**src/rtl/dm_target_selector_pkg.sv**
```systemverilog
// Shared types and constants for the mobile-side handover decision stage.
//   bs_id_t    : base-station index / target code (Bs1=0, Bs2=1, Bs3=2, BsNone=3)
//   dm_state_t : decision FSM states
//   SqThresh   : quality threshold also used by the base-station FSMs
//   lowest_req : picks the lowest-indexed asserted request bit
package dm_target_selector_pkg;

  typedef enum logic [1:0] {
    Bs1    = 2'd0,
    Bs2    = 2'd1,
    Bs3    = 2'd2,
    BsNone = 2'd3
  } bs_id_t;

  typedef enum logic [1:0] {
    StIdle,
    StEval,
    StReport,
    StHold
  } dm_state_t;

  localparam int unsigned SqThresh = 50;
  localparam int unsigned NumBs    = 3;

  function automatic bs_id_t lowest_req(input logic [2:0] req);
    bs_id_t id;
    id = BsNone;
    if (req[0]) begin
      id = Bs1;
    end else if (req[1]) begin
      id = Bs2;
    end else if (req[2]) begin
      id = Bs3;
    end
    return id;
  endfunction

endpackage

```
**src/rtl/dm_target_selector_if.sv**
```systemverilog
// Bus between the radio front end / base stations and the DM target selector.
//   master : drives RSSI samples and base-station DM requests, observes DM outputs
//   slave  : the selector; receives samples/requests, drives per-BS quality/target,
//            busy flag and handover count
interface dm_target_selector_if #(
  parameter int unsigned SqW = 7
);

  logic           rssi_valid;
  logic [SqW-1:0] rssi_bs1;
  logic [SqW-1:0] rssi_bs2;
  logic [SqW-1:0] rssi_bs3;
  logic [2:0]     bs_request;    // {BS3, BS2, BS1} DM requests

  logic [SqW-1:0] DM_BS1_sq;
  logic [SqW-1:0] DM_BS2_sq;
  logic [SqW-1:0] DM_BS3_sq;
  logic [1:0]     DM_BS1_target;
  logic [1:0]     DM_BS2_target;
  logic [1:0]     DM_BS3_target;
  logic           dm_busy;
  logic [7:0]     ho_count;

  modport master (
    output rssi_valid, rssi_bs1, rssi_bs2, rssi_bs3, bs_request,
    input  DM_BS1_sq, DM_BS2_sq, DM_BS3_sq,
    input  DM_BS1_target, DM_BS2_target, DM_BS3_target,
    input  dm_busy, ho_count
  );

  modport slave (
    input  rssi_valid, rssi_bs1, rssi_bs2, rssi_bs3, bs_request,
    output DM_BS1_sq, DM_BS2_sq, DM_BS3_sq,
    output DM_BS1_target, DM_BS2_target, DM_BS3_target,
    output dm_busy, ho_count
  );

endinterface

```
**src/rtl/dm_target_selector_sq_averager.sv**
```systemverilog
// Block averager for one base station's RSSI stream.
//   clk, reset : clock, synchronous active-high reset
//   rssi_valid : sample present this cycle
//   sample     : raw RSSI sample
//   sq         : averaged quality (all ones until the first block completes)
//   avg_upd    : one-cycle pulse in the cycle sq takes a new value
// Every instance sees the same rssi_valid, so their sample counters stay in lockstep.
module dm_target_selector_sq_averager #(
  parameter int unsigned SqW     = 7,
  parameter int unsigned AvgLog2 = 2
) (
  input  logic           clk,
  input  logic           reset,
  input  logic           rssi_valid,
  input  logic [SqW-1:0] sample,
  output logic [SqW-1:0] sq,
  output logic           avg_upd
);

  localparam int unsigned AccW = SqW + AvgLog2;

  logic [AccW-1:0]    acc_q, acc_d, sum;
  logic [AvgLog2-1:0] cnt_q, cnt_d;
  logic [SqW-1:0]     sq_q, sq_d;
  logic               upd_q, upd_d;

  assign sum = acc_q + AccW'(sample);

  always_comb begin
    acc_d = acc_q;
    cnt_d = cnt_q;
    sq_d  = sq_q;
    upd_d = 1'b0;
    if (rssi_valid) begin
      cnt_d = cnt_q + AvgLog2'(1);
      if (&cnt_q) begin
        // Last sample of the block: fold it in directly and restart.
        sq_d  = SqW'(sum >> AvgLog2);
        acc_d = '0;
        upd_d = 1'b1;
      end else begin
        acc_d = sum;
      end
    end
  end

  always_ff @(posedge clk) begin
    if (reset) begin
      acc_q <= '0;
      cnt_q <= '0;
      sq_q  <= '1;
      upd_q <= 1'b0;
    end else begin
      acc_q <= acc_d;
      cnt_q <= cnt_d;
      sq_q  <= sq_d;
      upd_q <= upd_d;
    end
  end

  assign sq      = sq_q;
  assign avg_upd = upd_q;

endmodule

```
**src/rtl/dm_target_selector.sv**
```systemverilog
// Mobile-side measurement and handover-decision stage.
//   clk, reset : clock, synchronous active-high reset
//   bus        : slave side of dm_target_selector_if (RSSI in, requests in, per-BS quality and
//                target codes out, dm_busy, saturating handover count)
// A serving BS raises its request; once averaged quality exists the FSM latches the lowest
// requester, picks the best BS with hysteresis and drives the chosen code on that BS's target
// until the request drops (or times out), then holds it a few cycles before resting again.
module dm_target_selector
  import dm_target_selector_pkg::*;
#(
  parameter int unsigned SqW        = 7,
  parameter int unsigned AvgLog2    = 2,
  parameter int unsigned Hyst       = 5,
  parameter int unsigned ReqTimeout = 16,
  parameter int unsigned HoldCyc    = 2
) (
  input logic                  clk,
  input logic                  reset,
  dm_target_selector_if.slave  bus
);

  localparam int unsigned TmoW  = (ReqTimeout > 1) ? $clog2(ReqTimeout) : 1;
  localparam int unsigned HoldW = (HoldCyc > 1) ? $clog2(HoldCyc) : 1;

  logic [SqW-1:0] sq  [NumBs];
  logic [SqW-1:0] smp [NumBs];
  logic [NumBs-1:0] upd;
  logic any_upd;

  assign smp[0] = bus.rssi_bs1;
  assign smp[1] = bus.rssi_bs2;
  assign smp[2] = bus.rssi_bs3;

  for (genvar k = 0; k < NumBs; k++) begin : g_avg
    dm_target_selector_sq_averager #(
      .SqW     (SqW),
      .AvgLog2 (AvgLog2)
    ) u_avg (
      .clk        (clk),
      .reset      (reset),
      .rssi_valid (bus.rssi_valid),
      .sample     (smp[k]),
      .sq         (sq[k]),
      .avg_upd    (upd[k])
    );
  end

  assign any_upd = |upd;

  dm_state_t         state_q, state_d;
  bs_id_t            req_id_q, req_id_d;
  bs_id_t            tgt_q, tgt_d;
  logic [TmoW-1:0]   tmo_q, tmo_d;
  logic [HoldW-1:0]  hold_q, hold_d;
  logic [7:0]        ho_q, ho_d;
  logic              avg_ready_q, avg_ready_d;
  logic              avg_ready;

  // Quality becomes usable in the same cycle the first average appears.
  assign avg_ready = avg_ready_q | any_upd;

  // Requester's quality and request line.
  logic [SqW-1:0] sq_req;
  logic           req_live;

  always_comb begin
    sq_req   = sq[0];
    req_live = bus.bs_request[0];
    unique case (req_id_q)
      Bs2: begin
        sq_req   = sq[1];
        req_live = bus.bs_request[1];
      end
      Bs3: begin
        sq_req   = sq[2];
        req_live = bus.bs_request[2];
      end
      default: begin
        sq_req   = sq[0];
        req_live = bus.bs_request[0];
      end
    endcase
  end

  // Argmax over registered quality; strict '>' keeps ties on the lower index.
  bs_id_t         best;
  logic [SqW-1:0] best_sq;
  logic [SqW:0]   req_plus_hyst;
  bs_id_t         eval_tgt;

  always_comb begin
    best    = Bs1;
    best_sq = sq[0];
    if (sq[1] > best_sq) begin
      best    = Bs2;
      best_sq = sq[1];
    end
    if (sq[2] > best_sq) begin
      best    = Bs3;
      best_sq = sq[2];
    end
    // One extra bit so requester quality plus margin cannot wrap.
    req_plus_hyst = {1'b0, sq_req} + (SqW + 1)'(Hyst);
    if ((best != req_id_q) && ({1'b0, best_sq} >= req_plus_hyst)) begin
      eval_tgt = best;
    end else begin
      eval_tgt = req_id_q;
    end
  end

  always_comb begin
    state_d     = state_q;
    req_id_d    = req_id_q;
    tgt_d       = tgt_q;
    tmo_d       = tmo_q;
    hold_d      = hold_q;
    ho_d        = ho_q;
    avg_ready_d = avg_ready_q | any_upd;
    unique case (state_q)
      StIdle: begin
        if ((|bus.bs_request) && avg_ready) begin
          req_id_d = lowest_req(bus.bs_request);
          state_d  = StEval;
        end
      end
      StEval: begin
        tgt_d   = eval_tgt;
        tmo_d   = '0;
        state_d = StReport;
      end
      StReport: begin
        tmo_d = tmo_q + TmoW'(1);
        if (tgt_q == req_id_q) begin
          // Staying put: re-decide on fresh quality, stop when the BS lets go.
          if (!req_live) begin
            state_d = StIdle;
          end else if (any_upd) begin
            state_d = StEval;
          end
        end else if (!req_live || (tmo_q == TmoW'(ReqTimeout - 1))) begin
          state_d = StHold;
          hold_d  = '0;
          if (ho_q != 8'hFF) begin
            ho_d = ho_q + 8'd1;
          end
        end
      end
      StHold: begin
        hold_d = hold_q + HoldW'(1);
        if (hold_q == HoldW'(HoldCyc - 1)) begin
          state_d = StIdle;
        end
      end
      default: state_d = StIdle;
    endcase
  end

  always_ff @(posedge clk) begin
    if (reset) begin
      state_q     <= StIdle;
      req_id_q    <= Bs1;
      tgt_q       <= Bs1;
      tmo_q       <= '0;
      hold_q      <= '0;
      ho_q        <= '0;
      avg_ready_q <= 1'b0;
    end else begin
      state_q     <= state_d;
      req_id_q    <= req_id_d;
      tgt_q       <= tgt_d;
      tmo_q       <= tmo_d;
      hold_q      <= hold_d;
      ho_q        <= ho_d;
      avg_ready_q <= avg_ready_d;
    end
  end

  // Each target rests at its own index; only the latched requester sees tgt.
  bs_id_t t1, t2, t3;

  always_comb begin
    t1 = Bs1;
    t2 = Bs2;
    t3 = Bs3;
    if ((state_q == StReport) || (state_q == StHold)) begin
      unique case (req_id_q)
        Bs2:     t2 = tgt_q;
        Bs3:     t3 = tgt_q;
        default: t1 = tgt_q;
      endcase
    end
  end

  assign bus.DM_BS1_sq     = sq[0];
  assign bus.DM_BS2_sq     = sq[1];
  assign bus.DM_BS3_sq     = sq[2];
  assign bus.DM_BS1_target = t1;
  assign bus.DM_BS2_target = t2;
  assign bus.DM_BS3_target = t3;
  assign bus.dm_busy       = (state_q != StIdle);
  assign bus.ho_count      = ho_q;

endmodule

```
**src/flat_wrapper.sv**
```systemverilog
// flat-port wrapper written by rule: the top's interface ports become plain ports
module dm_target_selector_flat import dm_target_selector_pkg::*;
#(
  parameter int unsigned SqW        = 7,
  parameter int unsigned AvgLog2    = 2,
  parameter int unsigned Hyst       = 5,
  parameter int unsigned ReqTimeout = 16,
  parameter int unsigned HoldCyc    = 2
)
  (clk, reset, bus_rssi_valid, bus_rssi_bs1, bus_rssi_bs2, bus_rssi_bs3, bus_bs_request, bus_DM_BS1_sq, bus_DM_BS2_sq, bus_DM_BS3_sq, bus_DM_BS1_target, bus_DM_BS2_target, bus_DM_BS3_target, bus_dm_busy, bus_ho_count);
  dm_target_selector_if #(.SqW(SqW)) bus_i ();
  input logic clk;
  input logic reset;
  input wire logic [$bits(bus_i.rssi_valid)-1:0] bus_rssi_valid;
  input wire logic [$bits(bus_i.rssi_bs1)-1:0] bus_rssi_bs1;
  input wire logic [$bits(bus_i.rssi_bs2)-1:0] bus_rssi_bs2;
  input wire logic [$bits(bus_i.rssi_bs3)-1:0] bus_rssi_bs3;
  input wire logic [$bits(bus_i.bs_request)-1:0] bus_bs_request;
  output wire logic [$bits(bus_i.DM_BS1_sq)-1:0] bus_DM_BS1_sq;
  output wire logic [$bits(bus_i.DM_BS2_sq)-1:0] bus_DM_BS2_sq;
  output wire logic [$bits(bus_i.DM_BS3_sq)-1:0] bus_DM_BS3_sq;
  output wire logic [$bits(bus_i.DM_BS1_target)-1:0] bus_DM_BS1_target;
  output wire logic [$bits(bus_i.DM_BS2_target)-1:0] bus_DM_BS2_target;
  output wire logic [$bits(bus_i.DM_BS3_target)-1:0] bus_DM_BS3_target;
  output wire logic [$bits(bus_i.dm_busy)-1:0] bus_dm_busy;
  output wire logic [$bits(bus_i.ho_count)-1:0] bus_ho_count;
  assign bus_i.rssi_valid = bus_rssi_valid;
  assign bus_i.rssi_bs1 = bus_rssi_bs1;
  assign bus_i.rssi_bs2 = bus_rssi_bs2;
  assign bus_i.rssi_bs3 = bus_rssi_bs3;
  assign bus_i.bs_request = bus_bs_request;
  assign bus_DM_BS1_sq = bus_i.DM_BS1_sq;
  assign bus_DM_BS2_sq = bus_i.DM_BS2_sq;
  assign bus_DM_BS3_sq = bus_i.DM_BS3_sq;
  assign bus_DM_BS1_target = bus_i.DM_BS1_target;
  assign bus_DM_BS2_target = bus_i.DM_BS2_target;
  assign bus_DM_BS3_target = bus_i.DM_BS3_target;
  assign bus_dm_busy = bus_i.dm_busy;
  assign bus_ho_count = bus_i.ho_count;
  dm_target_selector #(.SqW(SqW), .AvgLog2(AvgLog2), .Hyst(Hyst), .ReqTimeout(ReqTimeout), .HoldCyc(HoldCyc)) u_core (.clk(clk), .reset(reset), .bus(bus_i));
endmodule
```
**config.mk**
```make
export PLATFORM = asap7
export DESIGN_NAME = dm_target_selector_flat
export DESIGN_NICKNAME = d
export VERILOG_FILES = /design/src/rtl/dm_target_selector_pkg.sv /design/src/rtl/dm_target_selector_if.sv /design/src/rtl/dm_target_selector_sq_averager.sv /design/src/rtl/dm_target_selector.sv /design/src/flat_wrapper.sv
export SDC_FILE = /design/constraint.sdc
export NUM_CORES = 1
export LEC_CHECK = 0
export BUFFER_PORTS_ARGS = -buffer_cell BUFx2_ASAP7_75t_R
export CORE_MARGIN = 1.5
export CORE_UTILIZATION = 40
export CORNER = TC
export CTS_CLUSTER_SIZE = 20
export DETAILED_ROUTE_END_ITERATION = 10
export PLACE_DENSITY = 0.72
export SYNTH_ARGS = -nofsm -noshare
export SYNTH_HDL_FRONTEND = slang
export SYNTH_SLANG_ARGS = --single-unit
```
**constraint.sdc**
```tcl
# times in ps, capacitances in fF
create_clock -name clk -period 870 [get_ports clk]
set_clock_uncertainty 15 [all_clocks]
set_input_delay 43.5 -clock clk [delete_from_list [all_inputs] [get_ports clk]]
set_output_delay 43.5 -clock clk [all_outputs]
set_load 5 [all_outputs]
```
==> results of run 1 <==
[state kept, by name, summed over array words and instances (netlist names), 2 cells and up]
signal and flops:
u_core.bus.ho_count 8, u_core.g_avg.u_avg.acc_q 27, u_core.g_avg.u_avg.avg_upd 3, u_core.g_avg.u_avg.cnt_q 6, u_core.g_avg.u_avg.sq 21, u_core.req_id_q 2
u_core.state_q 2, u_core.tgt_q 2, u_core.tmo_q 4
[routing by layer]
metal / vias up / part of all wire
M2: 3059 / 0.41
M3: 272 / 0.46
M7: - / 0
M5: 0 / 0.045
M4: 59 / 0.079
M6: 0 / 0
M1: 2231 / -
[cells by family (layout without fill, tap and decap cells)]
group / Yosys count / after routing / synth area share
simple gates: 191 / 191 / 0.2225
compound gates: 178 / 178 / 0.2810
buf+inv: 136 / 185 / 0.09415
flops: 77 / 77 / 0.2849
xor+xnor: 33 / 33 / 0.06770
fa+ha+maj: 21 / 21 / 0.04976
[metrics by stage]
step	hold slack [ps]	utilization	worst slack (ps)	std cells	cell area (µm²)
finish	5.866	0.4472	267.4	787	86.12
global route	2.402	0.4472	253.8	787	86.12
CTS	1.398	0.4468	277.4	786	86.05
detailed placement	48.08	0.4343	282.8	767	83.65
global placement	48.26	0.4343	285.3	767	83.65
floorplan	44.09	-	302.9	636	78.82
[cell type report]
class / instances / area share
Multi-Input combinational cell: 423 / 0.5683
Sequential cell: 77 / 0.2607
Clock inverter: 6 / 0.009650
Tap cell: 102 / 0.03454
Clock buffer: 10 / 0.01574
Timing Repair Buffer: 68 / 0.05790
Inverter: 101 / 0.05316
[worst max-delay path: stages, from the launching register on]
cell and delay [ps]:
DFFHQNx1 85, INVx4 19, AO211x2 32, AO21x2 26, AOI221x1 47, OA211x2 49
OR4x1 43, AOI221x1 44, NAND2x1 30, AO221x1 35, AO22x1 27, AO222x2 38
AO221x1 37, AO221x1 32, OA211x2 37
[power groups by stage]
stage / Combinational (mW) / Clock, mW / Sequential, mW
after CTS: 0.102 / 0.0796 / 0.122
after detailed placement: 0.101 / 0 / 0.127
after global placement: 0.101 / 0 / 0.127
final: 0.102 / 0.0782 / 0.122
after global routing: 0.107 / 0.0830 / 0.123
after floorplan: 0.0927 / 0 / 0.124
[how the worst min path moves through the flow]
stage	startpoint	endpoint	slack, ps	cells past startpoint
after floorplan	u_core.g_avg[0].u_avg.sq[2]	u_core.g_avg[0].u_avg.sq[2]	44	1
after global placement	u_core.g_avg[0].u_avg.sq[3]	u_core.g_avg[0].u_avg.sq[3]	48	1
after detailed placement	u_core.g_avg[0].u_avg.sq[3]	u_core.g_avg[0].u_avg.sq[3]	48	1
after CTS	bus_bs_request[0]	u_core.req_id_q[1]	1	3
after global routing	bus_bs_request[1]	u_core.req_id_q[1]	2	3
final	reset	u_core.state_q[0]	6	2
[cell usage in the layout, fill, tap and decap left out, drive strengths merged, types with 3 or more instances in the layout]
cell | Yosys | layout
INV | 101 | 106
BUF | 35 | 78
DFFHQN | 77 | 77
NAND2 | 37 | 37
OA21 | 34 | 34
AO21 | 34 | 34
NOR2 | 32 | 32
AND2 | 32 | 32
XNOR2 | 29 | 29
AND3 | 28 | 28
OR3 | 25 | 25
AOI22 | 22 | 22
OA211 | 20 | 20
FA | 16 | 16
AOI21 | 14 | 14
OAI22 | 14 | 14
OR4 | 12 | 12
OR2 | 9 | 9
AND4 | 8 | 8
AO22 | 7 | 7
AO221 | 6 | 6
AOI211 | 6 | 6
MAJ | 5 | 5
OAI21 | 4 | 4
XOR2 | 4 | 4
OR5 | 3 | 3
AO32 | 3 | 3
AO211 | 3 | 3
AO222 | 3 | 3
[timing repair]
| action | in CTS | in global routing |
|---|---|---|
| hold endpoints to repair | 3 | 1 |
| setup buffers | 0 | 0 |
| hold buffers | 3 | 1 |
==> out/qor.yml, run 1 <==
outcome:
  status: "complete, no violations"
power:
  clockPowerShare: 0.259
  p_total_mw: 0.3023
  netSwitchingFraction: 0.3504
  switching_power_mw: 0.1059
  p_int_mw: 0.1963
  p_per_area_nw_per_um2: 3510
  seq_power_share: 0.405
  pwr-share-comb: 0.336
  ir_drop_mv: 0.8266
  leakage_nw: 81.05
setup_path:
  crit_path_end: "u_core.tgt_q[1]"
  crit_start: "u_core.g_avg[1].u_avg.sq[1]"
  regToRegSetupSlack_ps: 267
  cp_max_fo: 8
  required_ps: 918
  crit_type: "register to register"
  r2r-end: "u_core.tgt_q[1]"
  crit_arrival_ps: 650
  r2r-start: "u_core.g_avg[1].u_avg.sq[1]"
  critPathLaunchType: "register"
  reg2regPathDepth: 14
  critPathCaptureType: "register"
cells_and_area:
  seq_area_um2: 22.45
  fill_cells: 992
  drive_gt1_frac: 0.3489
  multi_input_area_um2: 48.95
  area_growth_pct: 9.268
  diodes: 0
  layout.nets: 723
yosys:
  yosysSeqAreaShare: 0.2849
  synthCells: 636
  synth_area_um2: 78.82
  synth_cell_types: 47
  async_flop_share: 0
  ys_ff_latch: 77
  synth_top_area_cell: "DFFHQNx1"
  yosysMostFrequentCell: "INVx1"
  yosys_warnings: 1
  ys_top_cells_by_area: "DFFHQNx1 28%, XNOR2x2 5.3%, INVx1 5.2%"
  yosys-top-cells-count: "93 x INVx1, 77 x DFFHQNx1, 37 x NAND2x1"
  synth_ff_type: "DFFHQNx1"
  syn_area_per_cell_um2: 0.1239
  synth_top_area_frac: 0.2849
  synthesis.nets: 679
drt:
  wl_m4_um: 124
  vias: 5621
  drt-initial-drc-count: 197
  firstDrtPassIters: 4
  final_antenna_net_count: 0
  remaining_drc_errors: 0
  wl_m2_um: 644
  wl_per_cell_um: 1.989
  totalWireLength_um: 1565
  wl_m3_um: 726
  via_per_inst: 7.142
clocking:
  cts_resized: 0
  cts-root-buf: "BUFx4"
  clock_latency_ps: 66
  htreeDepth: 3
  cts_buffers: 9
  clk_pin_slew_worst_paths_ps: 28
  clockBufferDepth: 2
  cts_tree: "done"
  cts.sinks: 77
sta:
  finalSetupTns_ps: 0
  fmax_ghz: 1.659
  post-route-period-util: 0.6926
  timing_hold_violations_final: 0
  period_needed_ps: 602.6
  slew_headroom: 0.4261
  rsz0062_at_grt: "false"
  setup_viol: 0
  maxSlewViolCount: 0
  tightest_slew_ps: 183.6
floorplan:
  die_w_um: 17.04
  start_util: 0.4093
  coreArea_um2: 192.6
  num_rows: 51
  dieHeight_um: 17.04
  ioPinCount: 63
  dieArea_um2: 290.3
global_route:
  grt_pass1_vias: 5145
  grt_first_pass_wirelength_um: 2527
  m4_usage: 0.01924
  grtUsagem3: 0.1253
  busiest_layer: "M2"
  grt_max_degree: 40
  grt.overflow.total: 0
  grt.m2_usage: 0.1627
  grt_use_total: 0.06749
placement:
  io_buffers: 62
  hpwl_um: 1224
  place.gp.congestion: 0.5702
job:
  max-cap-violations: 0
hold_path:
  hp-class: "primary input to register"
(Power assumes the default switching activity.)
==> run 2, diff against run 1 <==
==> constraint.sdc (replaced) <==
# times in ps, capacitances in fF
create_clock -name clk -period 560 [get_ports clk]
set_clock_uncertainty 15 [all_clocks]
set_input_delay 28 -clock clk [delete_from_list [all_inputs] [get_ports clk]]
set_output_delay 28 -clock clk [all_outputs]
set_load 5 [all_outputs]
==> run 2 against run 1 <==
Effect of this change:
- the run now ends with setup timing unresolved
- clock power is 61% higher
- combinational power is 70% higher
- hold slack worse by 2.9 ps
- sequential cell count stayed put
- critical path type unchanged
- critical path depth is 1 higher
- critical endpoint is now u_core.tgt_q[0]
- fmax is 5.9% higher
- final cell count is 9.9% higher
- non-clock buffer count is 78 higher
- via count is 5.7% higher
- core utilization is 3.7 points higher
==> out/qor.yml, run 2 (synthesis results as in run 1) <==
outcome:
  status: "finished with violations"
  violations: "setup timing"
hold_path:
  hp-class: "primary input to register"
  hold_start: "bus_rssi_bs2[4]"
  min_path_cells: 5
  whs_endpoint: "u_core.g_avg[1].u_avg.sq[2]"
sta:
  timing_hold_violations_final: 0
  tightest_slew_ps: 186.9
  maxSlewViolCount: 0
  setup_ws_ps: -9.261
  fmax_ghz: 1.757
  post-route-period-util: 1.017
  slew_headroom: 0.4161
  period_needed_ps: 569.3
  setup_viol: 2
  rsz0062_at_grt: "true"
setup_path:
  r2r-start: "u_core.g_avg[1].u_avg.sq[1]"
  critPathCaptureType: "register"
  crit_type: "register to register"
  crit_arrival_ps: 617
  r2r-end: "u_core.tgt_q[0]"
  critPathLaunchType: "register"
  reg2regPathDepth: 15
  regToRegSetupSlack_ps: -9
  cp_max_fo: 6
  required_ps: 608
clocking:
  clockBufferDepth: 2
  cts_buffers: 9
  cts_tree: "done"
  clock_latency_ps: 68
  htreeDepth: 3
  cts-root-buf: "BUFx4"
  clk_pin_slew_worst_paths_ps: 30
  cts.sinks: 77
drt:
  wl_m2_um: 631
  wl_per_cell_um: 1.829
  remaining_drc_errors: 0
  vias: 5939
  drt-initial-drc-count: 180
  wl_m3_um: 775
  firstDrtPassIters: 4
  wl_m4_um: 112
  totalWireLength_um: 1582
  via_per_inst: 6.866
  final_antenna_net_count: 0
job:
  max-cap-violations: 0
floorplan:
  dieHeight_um: 17.04
  die_w_um: 17.04
  num_rows: 51
  dieArea_um2: 290.3
  ioPinCount: 63
  start_util: 0.4093
  coreArea_um2: 192.6
cells_and_area:
  layout_common_cells: "93 x INVx1, 85 x BUFx2, 77 x DFFHQNx1"
  regMostFlops: "u_core.g_avg.u_avg.acc_q"
  utilization: 0.4844
  diodes: 0
  fill_cells: 996
  final_common_cell: "INVx1"
  largest_reg_flops: 27
  drive_gt1_frac: 0.4181
  area_growth_pct: 18.37
  layout.nets: 801
  final_area_um2: 93.30
global_route:
  grt_pass1_vias: 5330
  grt.overflow.total: 0
  grt_first_pass_wirelength_um: 2501
  grt_max_degree: 36
  grt_use_total: 0.06695
power:
  ir_drop_mv: 1.655
  leakage_nw: 93.94
  p_per_area_nw_per_um2: 5215
placement:
  io_buffers: 62
  place_area_um2: 88.02
  place.gp.congestion: 0.5591
  hpwl_um: 1248
-- run 2: metal layers --
| layer | up-vias | global-route usage | part of all wire |
|---|---|---|---|
| M1 | 2385 | - | - |
| M5 | 0 | 0.02352 | 0.039 |
| M6 | 0 | 0 | 0 |
| M3 | 293 | 0.1338 | 0.49 |
| M7 | - | 0 | 0 |
| M2 | 3197 | 0.1525 | 0.40 |
| M4 | 64 | 0.01583 | 0.071 |
-- run 2: area by class of cell --
type	count	area [µm²]	area share
clock inverters	6	1.327	0.01422
well taps	102	2.974	0.03188
repair buffers	146	11.53	0.1236
inverters	101	4.578	0.04907
clock buffers	10	1.356	0.01453
flip-flops and latches	77	22.45	0.2407
multi-input cells	423	49.08	0.5260
-- run 2: worst max-delay path by stage --
stage | end | start | slack, ps | depth (start not counted)
finish | u_core.tgt_q[0] | u_core.g_avg[1].u_avg.sq[1] | -9 | 15
detailed placement | u_core.tgt_q[1] | u_core.g_avg[1].u_avg.sq[1] | -7 | 14
CTS | u_core.tgt_q[0] | u_core.g_avg[1].u_avg.sq[1] | -5 | 15
global placement | u_core.tgt_q[1] | u_core.g_avg[1].u_avg.sq[1] | 4 | 14
floorplan | u_core.tgt_q[1] | u_core.g_avg[1].u_avg.sq[0] | -7 | 14
global route | u_core.tgt_q[0] | u_core.g_avg[1].u_avg.sq[1] | -20 | 16
-- run 2: critical path, stage by stage, from the launching register on --
cell and delay (ps):
DFFHQNx1 75, INVx4 14, AO211x2 31, AO21x2 26, AOI221x1 37, BUFx3 33
OA21x2 27, OR3x1 35, AOI221x1 42, NOR2x1 22, AO22x1 29, AO222x2 44
OR3x1 29, AO221x1 38, AO221x1 31, OA211x2 35
-- run 2: per-stage QoR --
| stage | worst slack [ps] | total power, mW | instances | hold slack [ps] | TNS, ps |
|---|---|---|---|---|---|
| after floorplan | -7.109 | 0.3370 | 636 | 35.15 | -14.22 |
| after global placement | 3.748 | 0.3599 | 817 | 50.52 | 0 |
| after detailed placement | -6.900 | 0.3605 | 817 | 51.18 | -13.77 |
| after CTS | -5.366 | 0.4874 | 861 | 1.111 | -9.749 |
| after global routing | -20.49 | 0.5016 | 865 | 0.8123 | -40.83 |
| final | -9.261 | 0.4865 | 865 | 2.944 | -16.20 |
-- run 2: power breakdown --
group	internal, mW	switching (mW)
Sequential	0.177	0.0108
Clock	0.0547	0.0717
Combinational	0.0847	0.0877
Total	0.316	0.170
-- run 2: what timing repair did --
action                                  in CTS  in global routing
resized for setup                            2                  1
hold buffers                                22                  1
endpoints found under the setup margin       2                  2
cloned                                       0                  0
pin swaps                                   14                 16
endpoints found under the hold margin       30                  1
setup buffers                                6                  3
